**config.mk**
```make
export PLATFORM = ihp-sg13g2
export DESIGN_NAME = ctrl_contatore_flat
export DESIGN_NICKNAME = d
export VERILOG_FILES = /design/src/rtl/ctrl_contatore_if.sv /design/src/rtl/ctrl_contatore.sv /design/src/flat_wrapper.sv
export SDC_FILE = /design/constraint.sdc
export NUM_CORES = 1
export LEC_CHECK = 0
export BUFFER_PORTS_ARGS = -buffer_cell sg13g2_buf_2
export CAP_MARGIN = 30
export CORE_AREA = 18 18 81 84
export DETAILED_ROUTE_END_ITERATION = 10
export DIE_AREA = 0 0 99 102
export GPL_TIMING_DRIVEN = 0
export SYNTH_ARGS = -nofsm -noshare
export SYNTH_HDL_FRONTEND = slang
export SYNTH_SLANG_ARGS = --single-unit
```
**constraint.sdc**
```tcl
create_clock -name clock -period 0.8 [get_ports clock]
set_input_delay 0 -clock clock [delete_from_list [all_inputs] [get_ports clock]]
set_output_delay 0 -clock clock [all_outputs]
set_load 0.02 [all_outputs]
```
**src/rtl/ctrl_contatore_if.sv**
```systemverilog
// Command/status bundle between control logic and the ctrl_contatore sequencer.
// The master side issues commands and programs the limit. The slave side is the sequencer.
interface ctrl_contatore_if #(
   parameter int N = 2
);
   logic         start;
   logic         pause;
   logic         stop;
   logic         periodic;
   logic [N-1:0] limit;
   logic [N-1:0] count;
   logic         cnt_en;
   logic         busy;
   logic         done;

   modport master (
      output start, pause, stop, periodic, limit,
      input  count, cnt_en, busy, done
   );

   modport slave (
      input  start, pause, stop, periodic, limit,
      output count, cnt_en, busy, done
   );
endinterface

```
**src/rtl/ctrl_contatore.sv**
```systemverilog
// Start/pause/stop sequencer for an N-bit up-counter with a terminal compare.
// It runs in one-shot or periodic (auto-reload) mode and pulses done for one cycle at terminal count.
module ctrl_contatore #(
   parameter int N = 2
) (
   input  logic              clock,
   input  logic              reset_n,
   ctrl_contatore_if.slave   bus
);

   typedef enum logic [1:0] {
      IDLE  = 2'b00,
      RUN   = 2'b01,
      PAUSE = 2'b10,
      DONE  = 2'b11
   } state_t;

   localparam logic [N-1:0] ZERO = '0;
   localparam logic [N-1:0] ONE  = N'(1);

   state_t       state, state_next;
   logic [N-1:0] count, count_next;
   logic [N-1:0] limit_q, limit_next;
   logic         periodic_q, periodic_next;
   logic         done_q, done_next;
   logic         cnt_en;

   // NOTE: sequential state uses non-blocking assignments. Every register then updates from its pre-edge value.
   always_ff @(posedge clock or negedge reset_n) begin
      if (!reset_n) begin
         state      <= IDLE;
         count      <= ZERO;
         limit_q    <= ZERO;
         periodic_q <= 1'b0;
         done_q     <= 1'b0;
      end else begin
         state      <= state_next;
         count      <= count_next;
         limit_q    <= limit_next;
         periodic_q <= periodic_next;
         done_q     <= done_next;
      end
   end

   // Counting is suppressed in the same cycle that stop or pause is raised.
   assign cnt_en = (state == RUN) && !bus.stop && !bus.pause;

   // NOTE: every signal gets a default before the case statement. This means no path can infer a latch.
   always_comb begin
      state_next    = state;
      count_next    = count;
      limit_next    = limit_q;
      periodic_next = periodic_q;
      done_next     = 1'b0;

      unique case (state)
         IDLE: begin
            if (bus.stop) begin
               count_next = ZERO;
            end else if (bus.start) begin
               state_next    = RUN;
               count_next    = ZERO;
               limit_next    = bus.limit;
               periodic_next = bus.periodic;
            end
         end

         RUN: begin
            if (bus.stop) begin
               state_next = IDLE;
               count_next = ZERO;
            end else if (bus.pause) begin
               state_next = PAUSE;
            end else if (count == limit_q) begin
               // Reload comes from the compare and never from natural wrap. This means limit = 2^N-1 still fires.
               done_next = 1'b1;
               if (periodic_q) begin
                  count_next = ZERO;
               end else begin
                  state_next = DONE;
               end
            end else begin
               count_next = count + ONE;
            end
         end

         PAUSE: begin
            if (bus.stop) begin
               state_next = IDLE;
               count_next = ZERO;
            end else if (bus.start) begin
               state_next = RUN;
            end
         end

         DONE: begin
            if (bus.stop) begin
               state_next = IDLE;
               count_next = ZERO;
            end else if (bus.start) begin
               state_next    = RUN;
               count_next    = ZERO;
               limit_next    = bus.limit;
               periodic_next = bus.periodic;
            end
         end

         default: begin
            state_next = IDLE;
            count_next = ZERO;
         end
      endcase
   end

   assign bus.count  = count;
   assign bus.cnt_en = cnt_en;
   assign bus.busy   = (state == RUN) || (state == PAUSE);
   assign bus.done   = done_q;

endmodule

```
**src/flat_wrapper.sv**
```systemverilog
// flat-port wrapper written by rule: the top's interface ports become plain ports
module ctrl_contatore_flat 
#(
   parameter int N = 2
)
  (clock, reset_n, bus_start, bus_pause, bus_stop, bus_periodic, bus_limit, bus_count, bus_cnt_en, bus_busy, bus_done);
  ctrl_contatore_if #(.N(N)) bus_i ();
  input  logic clock;
  input  logic reset_n;
  input wire logic [$bits(bus_i.start)-1:0] bus_start;
  input wire logic [$bits(bus_i.pause)-1:0] bus_pause;
  input wire logic [$bits(bus_i.stop)-1:0] bus_stop;
  input wire logic [$bits(bus_i.periodic)-1:0] bus_periodic;
  input wire logic [$bits(bus_i.limit)-1:0] bus_limit;
  output wire logic [$bits(bus_i.count)-1:0] bus_count;
  output wire logic [$bits(bus_i.cnt_en)-1:0] bus_cnt_en;
  output wire logic [$bits(bus_i.busy)-1:0] bus_busy;
  output wire logic [$bits(bus_i.done)-1:0] bus_done;
  assign bus_i.start = bus_start;
  assign bus_i.pause = bus_pause;
  assign bus_i.stop = bus_stop;
  assign bus_i.periodic = bus_periodic;
  assign bus_i.limit = bus_limit;
  assign bus_count = bus_i.count;
  assign bus_cnt_en = bus_i.cnt_en;
  assign bus_busy = bus_i.busy;
  assign bus_done = bus_i.done;
  ctrl_contatore #(.N(N)) u_core (.clock(clock), .reset_n(reset_n), .bus(bus_i));
endmodule
```
### Yosys cells after proc, flatten, opt, wreduce, memory -nomap -nowiden

Cells that the tools add are included.

| storage, ports and cells | value |
|---|---|
| register bits | 8 |
| latch bits | 0 |
| RAM bits | 0 |
| ROM bits | 0 |
| input bits | 8 |
| output and inout port bits | 5 |
| memories kept | 0 |

| operators by class | value |
|---|---|
| add/subtract/negate cells | 1 |
| $mul | 0 |
| divide/modulo/power cells | 0 |
| order comparisons | 0 |
| equal/unequal tests | 11 |
| shift-type cells | 0 |
| multiplexer cells | 20 |
| bitwise logic cells | 1 |
| reduce and logical (&&, ||, !) cells | 11 |

Operator list:

| cell | number |
|---|---|
| $mux W2 | 14 |
| $pmux W2 S3 | 2 |
| $ne A4 B4 Y1 const B | 2 |
| $reduce_and A3 Y1 | 2 |
| $eq A2 B2 Y1 const B | 2 |
| $mux W1 | 4 |
| $ne A2 B2 Y1 const B | 2 |
| $ne A4 B3 Y1 const B | 1 |
| $reduce_and A4 Y1 | 1 |
| $reduce_or A2 Y1 | 2 |
| $ne A3 B1 Y1 const B | 1 |
| $ne A3 B3 Y1 const B | 1 |
| $add A2 B1 Y2 const B | 1 |
| $eq A2 B1 Y1 const B | 1 |
| $eq A2 B2 Y1 | 1 |
| $logic_and A1 B1 Y1 | 2 |
| $logic_not A1 Y1 | 2 |
| $logic_not A2 Y1 | 1 |
| $logic_or A1 B1 Y1 | 1 |
| $not A1 Y1 | 1 |

### Longest topological paths before layout

| depth | value |
|---|---|
| depth after elaboration | 5 |
| depth in mapped cells | 5 |
| mapped depth without buffers | 5 |

### Worst setup path after synthesis

OpenSTA, ideal clock, no wires.

| timing | value |
|---|---|
| path type | register -> register |
| start | register u_core.state[1] |
| end | register u_core.count[1], in the netlist u_core.bus.count[1] |
| arrival | 0.877 ns |
| setup slack | -0.205 ns |
| stages on the path, launching flop included | 6 |
| period minus slack after synthesis | 1.005 ns |
| path through | dfrbpq_1 > nand2b_1 > nor3_1 > and2_1 > nand3_1 > o21ai_1 |

| on the way | value |
|---|---|
| word-level cells in the longest chain between the ends | 4 |

RTL lines:

| item | RTL line | RTL |
|---|---|---|
| from (decl) | ctrl_contatore.sv:21 | `state_t state, state_next;` |
| from (signal assigned) | ctrl_contatore.sv:37 | `state <= state_next;` |
| $eq A2 B2 Y1 / $logic_not A2 Y1 (equally long branches) | ctrl_contatore.sv:56 | `unique case (state)` |
| $reduce_or A2 Y1 (no line) | n/a |  |
| $ne A3 B1 Y1 (no line) | n/a |  |
| $reduce_and A4 Y1 (no line) | n/a |  |
| to (signal assigned) | ctrl_contatore.sv:38 | `count <= count_next;` |
| to (decl) | ctrl_contatore.sv:22 | `logic [N-1:0] count, count_next;` |

Several ways; a longest one is shown, not always the timed one.
A chain may end at the register's enable or synchronous reset.

### Final worst setup path

Ends and elaborated chain as after synthesis.

==> flow_summary.ini <==
[timing]
worst_slack_ps = -121
setup_viol = 5
hold_viol = 0
timing.final.crit_share = 1.15
drv_fanout = 0
relSlewSlack = 0.920
max_slew.worst_pin.slew_ps = 201
max_freq_ghz = 1.09
finalMaxSlewViolations = 0
rsz0062_at_grt = true
skew_ps = 1.25
fin_crit_ps = 921

[setup_path]
worst-setup-path-type = register to register
cpPeakStageDelay_ps = 210
ff2ff_path_depth = 5
path_depth = 5
cp_top_family = compound AO/OA/AOI/OAI gates
crit_path_start = u_core.state[1]$_DFFE_PN0P_
r2r-start = u_core.state[1]$_DFFE_PN0P_
r2r_end = u_core.bus.count[1]$_DFFE_PN0P_
rrSetupSlack_ps = -120
path_max_fanout = 6
critPathRequiredTime_ps = 820
cp-end-kind = register
path_buf_inv = 0
arrival_ps = 940
path_cells = and2_2, a21o_1, a221oi_1, a21oi_1, o21ai_1
critPathCapture = u_core.bus.count[1]$_DFFE_PN0P_
worstSetupStartpointType = register
crit_slowest_cell = dfrbpq_2

[detailed_routing]
via_count = 369
drt_iter0_markers = 33
wl_per_cell_microns = 23.1
drt_wl_total_mm = 1.59
drc_errors = 0
metal3_wirelength_microns = 722
dr.pass1.iters = 3
ant_nets = 0
dr_wl_metal4_microns = 4
vias_per_cell = 5.35
metal2Wirelength_microns = 867

[clock_network]
cts_hold_buffers = 0
cts_max_level = 1
clk_pin_slew_worst_paths_ps = 50
numCtsBuffers = 3
cts.sinks = 8
clockRootBuffer = buf_2
insertion_delay_ps = 150
cts_tree = built
clk_path_buf_depth = 2

[cells_and_area]
drive_gt1_frac = 0.435
area_growth_pct = 35.8
nets = 79
layout_common_cells = buf_2 (17), buf_1 (8), inv_1 (5), dfrbpq_2 (5)
diodes = 0
final_common_cell = buf_2
final_util = 0.256

[yosys]
synth_compound_area_frac = 0.0962
yosysUniqueCellTypes = 18
ys.warnings.count = 1
avgSynthCellArea_sq_um = 17.6
syn-num-nets = 51
synthSimpleGateAreaFrac = 0.192
synthMuxAreaShare = 0.0986
synth_comb_area_leader = simple AND/OR/NAND/NOR gates
ys_seq_area_frac = 0.519
synthCells = 43
syn_area_sq_um = 755
ys_ff_latch = 8
synth_xor_area_frac = 0.0577

[floorplan]
die_h_microns = 102
num_tap_cells = 0
num_rows = 17
start_util = 0.188
die_area_sq_um = 10100
boundaryPins = 13
coreArea_sq_um = 4010
die_x_microns = 99

[grt]
grt_max_degree = 9
antenna_found_initial = 0
grt_pass1_vias = 402
overflow = 0
grt_usage = 0.0241
grt_pass1_wl_mm = 2.57

[flow_run]
maxCapViolCount = 0

[power]
powerDensity_nw_per_um2 = 965
power_w = 0.000989
p_leak_nw = 188
vdd_ir_drop_max_mv = 3.66

[outcome]
violations = negative setup slack
outcome = finished with violations

[place]
dp_slack_ps = -105
post-dp-hpwl_mm = 1.07
io_buffers = 12
gp_congestion = 0.471

[hold_path]
hold_class = primary input to register
[logic make-up after synthesis]
kind of cell | count (synthesis)
buf+inv | 5
xor+xnor | 3
mux | 4
simple gates | 16
flops | 8
compound gates | 7
[worst min path at each step]
stage                 startpoint                       endpoint  slack [ps]  cells past startpoint
global placement       bus_pause      u_core.bus.done$_DFF_PN0_         180                      2
global route        bus_periodic  u_core.periodic_q$_DFFE_PN0P_          30                      2
floorplan               bus_stop                     bus_cnt_en          40                      1
detailed placement     bus_pause      u_core.bus.done$_DFF_PN0_         180                      2
CTS                    bus_pause      u_core.bus.done$_DFF_PN0_          20                      2
finish                 bus_pause      u_core.bus.done$_DFF_PN0_          20                      2
[layout make-up]
cell class / instances / area (sq um)
multi-input combinational: 30 / 361
timing repair buffer: 23 / 209
sequential: 8 / 401
inverter: 5 / 27.2
fill: 293 / 2980
clock buffer: 3 / 27.2
[per-layer routing]
metal   vias to the layer above  global-route usage  part of all wire
Metal1                      207                   -                 -
Metal2                      160              0.0583              0.54
Metal3                        2              0.0398              0.45
Metal4                        0                   0            0.0025
Metal5                        -                   0                 0
[cells in the mapped netlist]
cell      count  area share
o21ai_1       3       0.036
nor2_1        3       0.029
nor2b_1       1       0.012
nor4_1        2       0.029
mux2_1        3       0.072
and2_1        2       0.024
xor2_1        1       0.019
nor3_1        4       0.048
nand3_1       1       0.012
a21o_1        1       0.017
xnor2_1       2       0.038
nand2b_1      2       0.024
a21oi_1       2       0.024
inv_1         5       0.036
a221oi_1      1       0.019
dfrbpq_1      8        0.52
nand2_2       1       0.014
mux2_2        1       0.026
[report_power, final]
part / total [W] / switching [W] / internal, W
Combinational: 0.000203 / 0.0000913 / 0.000112
Sequential: 0.000633 / 0.0000266 / 0.000607
Clock: 0.000152 / 0.0000781 / 0.0000739
Total: 0.000989 / 0.000196 / 0.000793
[registers in the layout (all words and copies together) (netlist names)]
name and cells:
u_core.bus.count 2, u_core.limit_q 2, u_core.bus.done 1, u_core.state 2, u_core.periodic_q 1
[worst register-to-register path, stage delays in order, from the launching register on]
cell and delay (ps):
dfrbpq_2 210, and2_2 100, a21o_1 110, a221oi_1 210, a21oi_1 80, o21ai_1 90
[repair_timing]
item | in CTS | in global routing
setup buffers | 9 | 3
gates resized for setup | 2 | 5
endpoints found under the setup margin | 6 | 9
pin swaps | 4 | 3
[stage by stage]
| step | hold slack, ps | area, sq um | TNS (ps) | cells |
|---|---|---|---|---|
| 6_report | 24.3 | 1030 | -480 | 69 |
| 5_1_grt | 25.8 | 1030 | -941 | 69 |
| 4_1_cts | 17.1 | 985 | -348 | 67 |
| 3_5_place_dp | 176 | 885 | -210 | 55 |
| 3_3_place_gp | 177 | 885 | -145 | 55 |
| 2_1_floorplan | 38.9 | 777 | -201 | 43 |
Note: power is estimated with default switching activity, not from simulation.
